[src/rtl/noc_pkg.sv]
// Shared NoC router types: flit type encoding, output port indices and the XY route function.
package noc_pkg;

  typedef enum logic [1:0] {
    BODY   = 2'b00,
    HEAD   = 2'b01,
    TAIL   = 2'b10,
    SINGLE = 2'b11
  } flit_type_e;

  localparam int P_N       = 0;
  localparam int P_S       = 1;
  localparam int P_E       = 2;
  localparam int P_W       = 3;
  localparam int P_L       = 4;
  localparam int NUM_PORTS = 5;

  // Dimension-ordered routing: resolve X first, then Y, then eject locally.
  function automatic logic [NUM_PORTS-1:0] route_fn(input int unsigned dx,
                                                    input int unsigned dy,
                                                    input int unsigned lx,
                                                    input int unsigned ly);
    logic [NUM_PORTS-1:0] r;
    r = '0;
    if (dx > lx)      r[P_E] = 1'b1;
    else if (dx < lx) r[P_W] = 1'b1;
    else if (dy > ly) r[P_N] = 1'b1;
    else if (dy < ly) r[P_S] = 1'b1;
    else              r[P_L] = 1'b1;
    return r;
  endfunction

endpackage

[src/rtl/flit_fifo.sv]
// Circular flit buffer with a registered occupancy count; full/empty derive from the count.
module flit_fifo #(
  parameter int DATA_W = 32,
  parameter int DEPTH  = 4
) (
  input  logic              clk,
  input  logic              rst,
  input  logic              push_i,
  input  logic              pop_i,
  input  logic [DATA_W-1:0] data_i,
  output logic              full_o,
  output logic              empty_o,
  output logic [DATA_W-1:0] front_o
);

  localparam int PTR_W = $clog2(DEPTH);

  logic [DATA_W-1:0] mem_q [DEPTH];
  logic [PTR_W-1:0]  wptr_q, rptr_q;
  logic [PTR_W:0]    count_q, count_d;
  logic              do_push, do_pop;

  assign full_o  = (count_q == (PTR_W+1)'(DEPTH));
  assign empty_o = (count_q == '0);
  assign do_push = push_i & ~full_o;
  assign do_pop  = pop_i & ~empty_o;
  assign front_o = mem_q[rptr_q];

  always_comb begin
    count_d = count_q;
    if (do_push && !do_pop)      count_d = count_q + (PTR_W+1)'(1);
    else if (do_pop && !do_push) count_d = count_q - (PTR_W+1)'(1);
  end

  // NOTE: sequential state uses non-blocking assignments so every register samples pre-edge values.
  always_ff @(posedge clk or posedge rst) begin
    if (rst) begin
      wptr_q  <= '0;
      rptr_q  <= '0;
      count_q <= '0;
    end else begin
      if (do_push) wptr_q <= wptr_q + PTR_W'(1);
      if (do_pop)  rptr_q <= rptr_q + PTR_W'(1);
      count_q <= count_d;
    end
  end

  // NOTE: storage is deliberately not reset; the count guarantees stale entries are never presented as valid.
  always_ff @(posedge clk) begin
    if (do_push) mem_q[wptr_q] <= data_i;
  end

endmodule

[src/rtl/input_port_rc.sv]
// Router input port: buffers flits, computes the XY route of each head and holds a one-hot
// request to the output arbiter until the packet's tail has been forwarded.
module input_port_rc
  import noc_pkg::*;
#(
  parameter int          DATA_W  = 32,
  parameter int          DEPTH   = 4,
  parameter int          X_W     = 2,
  parameter int          Y_W     = 2,
  parameter int unsigned LOCAL_X = 0,
  parameter int unsigned LOCAL_Y = 0
) (
  input  logic                 clk,
  input  logic                 rst,
  input  logic                 in_valid_i,
  input  logic [DATA_W-1:0]    in_flit_i,
  output logic                 in_ready_o,
  output logic [NUM_PORTS-1:0] req_port_o,
  input  logic                 grant_i,
  input  logic                 out_ready_i,
  output logic                 out_valid_o,
  output logic [DATA_W-1:0]    out_flit_o,
  output logic                 err_o
);

  typedef enum logic [1:0] {
    S_IDLE,
    S_REQ,
    S_ACTIVE
  } state_e;

  state_e               state_q, state_d;
  logic [NUM_PORTS-1:0] route_q, route_d;
  logic [NUM_PORTS-1:0] req_q, req_d;
  logic                 err_q, err_d;

  logic                 fifo_full, fifo_empty;
  logic [DATA_W-1:0]    front;
  flit_type_e           front_type;
  logic [X_W-1:0]       dest_x;
  logic [Y_W-1:0]       dest_y;
  logic                 front_is_head, front_is_tail;
  logic                 forward, stray_drop, pop;
  logic                 busy;

  flit_fifo #(
    .DATA_W (DATA_W),
    .DEPTH  (DEPTH)
  ) u_fifo (
    .clk     (clk),
    .rst     (rst),
    .push_i  (in_valid_i),
    .pop_i   (pop),
    .data_i  (in_flit_i),
    .full_o  (fifo_full),
    .empty_o (fifo_empty),
    .front_o (front)
  );

  assign front_type    = flit_type_e'(front[DATA_W-1:DATA_W-2]);
  assign dest_x        = front[X_W-1:0];
  assign dest_y        = front[X_W+Y_W-1:X_W];
  assign front_is_head = (front_type == HEAD) || (front_type == SINGLE);
  assign front_is_tail = (front_type == TAIL) || (front_type == SINGLE);

  assign busy        = (state_q == S_REQ) || (state_q == S_ACTIVE);
  assign out_valid_o = grant_i & ~fifo_empty & busy;
  assign forward     = out_valid_o & out_ready_i;
  assign pop         = forward | stray_drop;

  assign in_ready_o  = ~fifo_full;
  assign out_flit_o  = front;
  assign req_port_o  = req_q;
  assign err_o       = err_q;

  // NOTE: every variable driven here gets a default first, so no path leaves one unassigned (no latches).
  always_comb begin
    state_d    = state_q;
    route_d    = route_q;
    stray_drop = 1'b0;
    unique case (state_q)
      S_IDLE: begin
        if (!fifo_empty) begin
          if (front_is_head) begin
            route_d = route_fn(32'(dest_x), 32'(dest_y), LOCAL_X, LOCAL_Y);
            state_d = S_REQ;
          end else begin
            stray_drop = 1'b1;
          end
        end
      end
      S_REQ: begin
        if (grant_i) state_d = (forward && front_is_tail) ? S_IDLE : S_ACTIVE;
      end
      S_ACTIVE: begin
        if (forward && front_is_tail) state_d = S_IDLE;
      end
      default: state_d = S_IDLE;
    endcase
    err_d = stray_drop;
    // The request appears one cycle after the route is latched and drops as the tail leaves.
    req_d = (busy && state_d != S_IDLE) ? route_q : '0;
  end

  always_ff @(posedge clk or posedge rst) begin
    if (rst) begin
      state_q <= S_IDLE;
      route_q <= '0;
      req_q   <= '0;
      err_q   <= 1'b0;
    end else begin
      state_q <= state_d;
      route_q <= route_d;
      req_q   <= req_d;
      err_q   <= err_d;
    end
  end

endmodule

[config.mk]
export PLATFORM = ihp-sg13g2
export DESIGN_NAME = input_port_rc
export DESIGN_NICKNAME = d
export VERILOG_FILES = /design/src/rtl/noc_pkg.sv /design/src/rtl/flit_fifo.sv /design/src/rtl/input_port_rc.sv
export SDC_FILE = /design/constraint.sdc
export NUM_CORES = 1
export LEC_CHECK = 0
export ABC_CLOCK_PERIOD_IN_PS = 4100
export CORE_MARGIN = 20
export CORE_UTILIZATION = 55
export CTS_CLUSTER_DIAMETER = 120
export DETAILED_ROUTE_END_ITERATION = 16
export DONT_BUFFER_PORTS = 1
export PLACE_DENSITY_LB_ADDON = 0.12
export SLEW_MARGIN = 0
export SYNTH_ARGS = -nofsm -noshare
export SYNTH_HDL_FRONTEND = slang
export SYNTH_HIERARCHICAL = 1
export SYNTH_SLANG_ARGS = --single-unit
[constraint.sdc]
create_clock -name clk -period 4.1 [get_ports clk]
set_input_delay 0.205 -clock clk [delete_from_list [all_inputs] [get_ports clk]]
set_output_delay 0.205 -clock clk [all_outputs]
set_load 0.005 [all_outputs]
# After elaboration in Yosys (flattened, before gate mapping)
# Memories as Yosys holds them, arrays and structs flattened.
# Index checks and enable logic that the tools add are counted.
[totals] mem_bits_rw=128 wordCells=61 n_memories=1 ff_bits=18 inputBits=37
[mem_list] name="u_fifo.mem_q" words=4 width=32 read_ports=1 rd_ports_with_merged_regs=0 write_ports=1 line="flit_fifo.sv:18" text="logic [DATA_W-1:0] mem_q [DEPTH];"
[op_classes] n_eq_ne=6 bitwise=8 n_addsub=4 muxes=19 n_lt_le_gt_ge=2 reduce_logical=14
[op_table] op="$mux W1" count=10
[op_table] op="$mux W2" count=5
[op_table] op="$eq A2 B2 Y1 const B" count=3
[op_table] op="$mux W3" count=2
[op_table] op="$pmux W2 S3" count=1
[op_table] op="$and A1 B1 Y1" count=5
[op_table] op="$mux W5" count=1
[op_table] op="$add A2 B1 Y2 const B" count=2
[op_table] op="$eq A2 B1 Y1 const B" count=2
[op_table] op="$gt A2 B1 Y1 const B" count=2
[op_table] op="$logic_and A1 B1 Y1" count=4
[op_table] op="$reduce_bool A2 Y1" count=2
[op_table] op="$add A3 B1 Y3 const B" count=1
[op_table] op="$eq A3 B3 Y1 const B" count=1
[op_table] op="$logic_not A3 Y1" count=1
[op_table] op="$logic_or A1 B1 Y1" count=3
[op_table] op="$reduce_and A3 Y1" count=1
[op_table] op="$sub A3 B1 Y3 const B" count=1
[op_table] op="$logic_not A1 Y1" count=2
[op_table] op="$logic_not A2 Y1" count=1
[op_table] op="$not A1 Y1" count=2
[op_table] op="$or A1 B1 Y1" count=1

# Depth between registers and ports, before layout
[logic_depth] word_depth=12 ltp_mapped=10 ltp_nobuf=8

# Modules after synthesis
# The synthesis kept the hierarchy.
[modules_own_cells] module="flit_fifo" area_each_um2=11193.0 cells_per_inst=362 n_inst=1
[modules_own_cells] module="input_port_rc" area_each_um2=742.1 cells_per_inst=38 n_inst=1

# Least setup slack after synthesis
# OpenSTA, ideal clock, no wires.
[synth_path] path_type="register to register" start="reg u_fifo.rptr_q[0]" end="reg u_fifo.count_q[2]" required_ns=3.979 setup_ns=0.121 path_stages_with_launch=10 arrival_time_ns=1.356 path_slack_ns=2.624 cell_sequence="dfrbpq_1 buf_4 buf_2 mux4_1 nor2b_1 a21o_1 buf_2 nor2b_1 and4_2 nor3_1"
[synth_via] elab_chain_len=11 word_cells_on_any_way=14 cone_classes="eq/ne: 2; mux: 4; bitwise: 2; reduce/logical: 5; memory: 1"
[synth_rtl] element="start: declaration" line="flit_fifo.sv:19" text="logic [PTR_W-1:0] wptr_q, rptr_q;"
[synth_rtl] element="start signal: assignment" line="flit_fifo.sv:43" text="if (do_pop) rptr_q <= rptr_q + PTR_W'(1);"
[synth_rtl] element="$mem_v2 Z4 W32 *"
[synth_rtl] element="named net out_flit_o[30]" line="input_port_rc.sv:22" text="output logic [DATA_W-1:0] out_flit_o,"
[synth_rtl] element="$eq A2 B1 Y1 or $eq A2 B2 Y1 (tied branches)" line="input_port_rc.sv:63" text="assign front_is_head = (front_type == HEAD) || (front_type == SINGLE);"
[synth_rtl] element="$logic_or A1 B1 Y1 *" line="input_port_rc.sv:63"
[synth_rtl] element="$mux W1 *" line="input_port_rc.sv:84" text="if (front_is_head) begin"
[synth_rtl] element="$mux W1 *" line="input_port_rc.sv:83" text="if (!fifo_empty) begin"
[synth_rtl] element="$mux W1 *" line="input_port_rc.sv:81" text="unique case (state_q)"
[synth_rtl] element="named net err_d" line="input_port_rc.sv:35" text="logic err_q, err_d;"
[synth_rtl] element="$or A1 B1 Y1 *" line="input_port_rc.sv:69" text="assign pop = forward | stray_drop;"
[synth_rtl] element="named net pop" line="input_port_rc.sv:43" text="logic forward, stray_drop, pop;"
[synth_rtl] element="$and A1 B1 Y1 *" line="flit_fifo.sv:26" text="assign do_pop = pop_i & ~empty_o;"
[synth_rtl] element="$logic_not A1 Y1" line="flit_fifo.sv:31" text="if (do_push && !do_pop) count_d = count_q + (PTR_W+1)'(1);"
[synth_rtl] element="$logic_and A1 B1 Y1" line="flit_fifo.sv:31"
[synth_rtl] element="$mux W3 or $reduce_bool A2 Y1 (tied branches)"
[synth_rtl] element="end signal: assignment" line="flit_fifo.sv:44" text="count_q <= count_d;"
[synth_rtl] element="end: declaration" line="flit_fifo.sv:20" text="logic [PTR_W:0] count_q, count_d;"
# The timed path passes the listed nets; every way through them passes the cells marked *.
# A chain may end at the register's enable or synchronous reset.

# Final worst setup path
[layout_path] start="reg u_fifo.rptr_q[0]" end="out out_flit_o[26]"
[layout_via] elab_chain_len=1
[layout_rtl] element="$mem_v2 Z4 W32"
[layout_rtl] element="end: declaration" line="input_port_rc.sv:22"
# Every way passes these cells.

==> results_dict.tcl <==
set metrics [dict create \
    critical_path_required_ns 3.89 \
    detail_route.wirelength.metal2_mm 10.1 \
    grt_first_pass_wirelength_mm 28.7 \
    finalSetupViolations 0 \
    crit_path_start_kind "flip-flop" \
    finalWirelength_mm 18.4 \
    critical_path.max_fanout 8 \
    initial_core_util_pct 56.6 \
    critPathTopFamily "buffers and inverters" \
    viasPerCell 5.68 \
    number_of_design_rule_violations_left_by_the_first_detailed_router_iteration 142 \
    die_w_um 187 \
    gr-usage-all-layers_pct 7.17 \
    timing.reg2reg.setup_slack_ns 2.40 \
    fraction_of_layout_cells_with_a_size_suffix_above_1_pct 10.2 \
    synth.top_cells.by_area "sg13g2_dfrbpq_1 (59%), sg13g2_mux2_1 (20%), sg13g2_mux4_1 (10%), sg13g2_buf_8 (2.6%), sg13g2_buf_16 (1.9%)" \
    synth_seq_area_share_pct 59.1 \
    finish.net_count 652 \
    clock_sink_count 144 \
    layout_min_cycle_time_ns 2.05 \
    via_count 3575 \
    cellPowerDensity_mw_per_mm2 433 \
    clock_skew_ns 0.00346 \
    leakagePower_nw 532 \
    clock_path_buffers 3 \
    source_of_the_worst_register_to_register_timing_path "u_fifo/count_q[0]$_DFFE_PP0P_" \
    fp.coreArea_mm2 0.0211 \
    slew_violations 0 \
    grt_setup_unrepaired "no" \
    ant_nets 0 \
    die_height_um 187 \
    synth.top_cell.area_share_pct 59.1 \
    floorplan.rows 38 \
    cts.clk_slew.worst_paths_ns 0.03 \
    die-area_mm2 0.0351 \
    cts_tree "done" \
    critical_path.most_common_cell "sg13g2_buf_1" \
    antenna-diode-count 0 \
    layout-area-overhead-vs-synth_pct 22.4 \
    gp_routability_congestion 0.508 \
    metal3RoutedLength_mm 8.20 \
    critPathCaptureType "primary output" \
    reg2regPathDepth 9 \
    clock_latency_ns 0.36 \
    worst_hold_path.num_cells 2 \
    route.detailed.drc 0 \
    place_inst 530 \
    pin_count_of_the_biggest_net_entering_global_routing 17 \
    critical_path_arrival_ns 1.84 \
    synthDistinctLibCells 34 \
    placement.io_buffers 0 \
    hpwlAfterDp_mm 13.2 \
    hold_path_end "state_q[1]$_DFF_PP0_" \
    timing.max_cap.violations 0 \
    num_io_pins 77 \
    tapcell.inserted 0 \
    outcome "complete, but fails checks" \
    synth_seq_cells 144 \
    path_class "reg2out" \
    vias_in_the_first_global_route 4098 \
    cp_startpoint "u_fifo/rptr_q[0]$_DFFE_PP0P_" \
    mapped_cell_area_mm2 0.0119 \
    overflow 0 \
    ff_latch_area_mm2 0.00705 \
    critical_path.slowest_cell "sg13g2_buf_1" \
    yosysTopAreaCell "sg13g2_dfrbpq_1" \
    worstPathCellList "buf_1, buf_1, mux4_1" \
    final-hold-violation-count 0 \
    critical_path_depth 3 \
    worst_path_largest_cell_delay_ns 0.41 \
    clock.fmax_mhz 488 \
    failed_checks "max-fanout violations" \
    wl_metal4_um 99 \
    finalCritPeriodShare_pct 50.0 \
    cts_root_buf "sg13g2_buf_8" \
    cts_max_level 5 \
    ir_worst_vdd_uv 4430 \
    worstHoldPathType "in2reg" \
    combined_area_of_the_multi_input_logic_cells_mm2 0.00421 \
    yosysWarningCount 4 \
    timing.slew.headroom_pct 83.2 \
    post_layout_nonfiller_instances 629 \
    timing.hold.worst.start "grant_i" \
    netlist_instances 400 \
    layout.core_utilization_pct 69.2 \
    fin_setup_tns_ns 0 \
    syn_avg_cell_area_um2 29.8 \
    routed_wire_length_per_instance_um 29.2 \
    path_buf_inv 2 \
    pins_over_their_fanout_limit 1 \
    numCtsBuffers 49 \
    n_fill_cell 878 \
    cts_repair_resize_count 0 \
    prevailing_post_synth_register_cell "sg13g2_dfrbpq_1" \
    antenna_found_initial 0 \
    firstDrtPassIters 4 \
    regToRegEndpoint "u_fifo/count_q[2]$_DFFE_PP0P_" \
    tightestPinTransition_ns 0.422 \
]
## where the power goes
part	switching (W)	internal [W]
clock	0.000497	0.00117
combinational	0.000572	0.000948
sequential	0.000267	0.00287
total	0.00134	0.00499
## final cells by class
class | instances | area share, %
clock buffers | 49 | 10.3
clock inverters | 16 | 0.596
inverters | 4 | 0.161
multi-input cells | 221 | 28.9
flip-flops and latches | 144 | 48.3
tie cells | 130 | 6.46
repair buffers | 65 | 5.34
## routing by layer
metal	share of wire [%]	vias up	global-route usage, %
Metal5	0	-	0
Metal4	0.54	0	0
Metal3	45	14	11.5
Metal2	55	1636	18.0
Metal1	-	1925	-
## worst max path at each step
stage	slack, ns	end
3_3_place_gp	2.43	out_flit_o[27]
5_1_grt	1.91	out_flit_o[27]
2_1_floorplan	2.62	u_fifo/count_q[2]$_DFFE_PP0P_
4_1_cts	2.00	out_flit_o[6]
6_report	2.05	out_flit_o[26]
3_5_place_dp	2.40	out_flit_o[27]
## state kept, by name (all words and copies together) (netlist names)
name / cells
u_fifo/mem_q: 128
req_port_o: 3
route_q: 3
u_fifo/count_q: 3
state_q: 2
u_fifo/rptr_q: 2
u_fifo/wptr_q: 2
err_o: 1
## repair_timing
item	4_1_cts	5_1_grt
setup endpoints to repair	0	0
hold buffers	34	0
endpoints found under the hold margin	131	0
setup buffers	0	0
## per-stage QoR
stage	cell area (µm²)	hold slack [ns]	total power, W	setup slack, ns
after global routing	14600	0.0365	0.00661	1.91
after detailed placement	12500	0.268	0.00467	2.40
after floorplan	12900	0.255	0.00445	2.62
final	14600	0.0411	0.00632	2.05
after CTS	14600	0.0206	0.00639	2.00
after global placement	12500	0.264	0.00462	2.43
## cells in the mapped netlist (all sizes together), types with 3 or more instances
cell type	number
a21oi	5
and2	5
buf	29
dfrbpq	144
inv	4
mux2	132
mux4	32
nand2	6
nand2b	5
nor2	6
nor2b	9
nor3	4
o21ai	3
xnor2	4
## kinds of logic after synthesis
logic type | Yosys count | synth area share, %
mux | 164 | 30.3
flops | 144 | 59.1
simple gates | 41 | 3.36
buf+inv | 33 | 5.46
compound gates | 11 | 1.03
xor+xnor | 5 | 0.608
other cells | 2 | 0.122
## placed cells by master, fill, tap and decap left out
master	netlist	final
sg13g2_mux4_1	32	32
sg13g2_mux2_1	130	130
sg13g2_nand2_2	4	4
sg13g2_xor2_1	1	1
sg13g2_inv_1	3	19
sg13g2_nor2b_1	7	7
sg13g2_o21ai_1	3	3
sg13g2_a21oi_2	2	2
sg13g2_nand2b_1	5	5
sg13g2_a221oi_1	1	1
sg13g2_a21o_1	2	2
sg13g2_a21oi_1	3	3
sg13g2_nor2b_2	2	2
sg13g2_and2_1	5	5
sg13g2_buf_8	13	33
sg13g2_nor3_1	3	3
sg13g2_dlygate4sd3_1	0	34
sg13g2_and4_2	1	1
sg13g2_buf_16	5	16
sg13g2_nor2_2	2	2
sg13g2_inv_2	1	1
sg13g2_mux2_2	2	2
sg13g2_xnor2_1	4	4
sg13g2_tiehi	1	128
sg13g2_or2_1	1	1
sg13g2_buf_1	6	31
sg13g2_nand3_1	2	2
sg13g2_nand2_1	2	2
sg13g2_dfrbpq_1	144	144
sg13g2_nor2_1	4	4
sg13g2_nor3_2	1	1
sg13g2_nand3b_1	2	2
sg13g2_tielo	1	2
(Power assumes the default switching activity.)
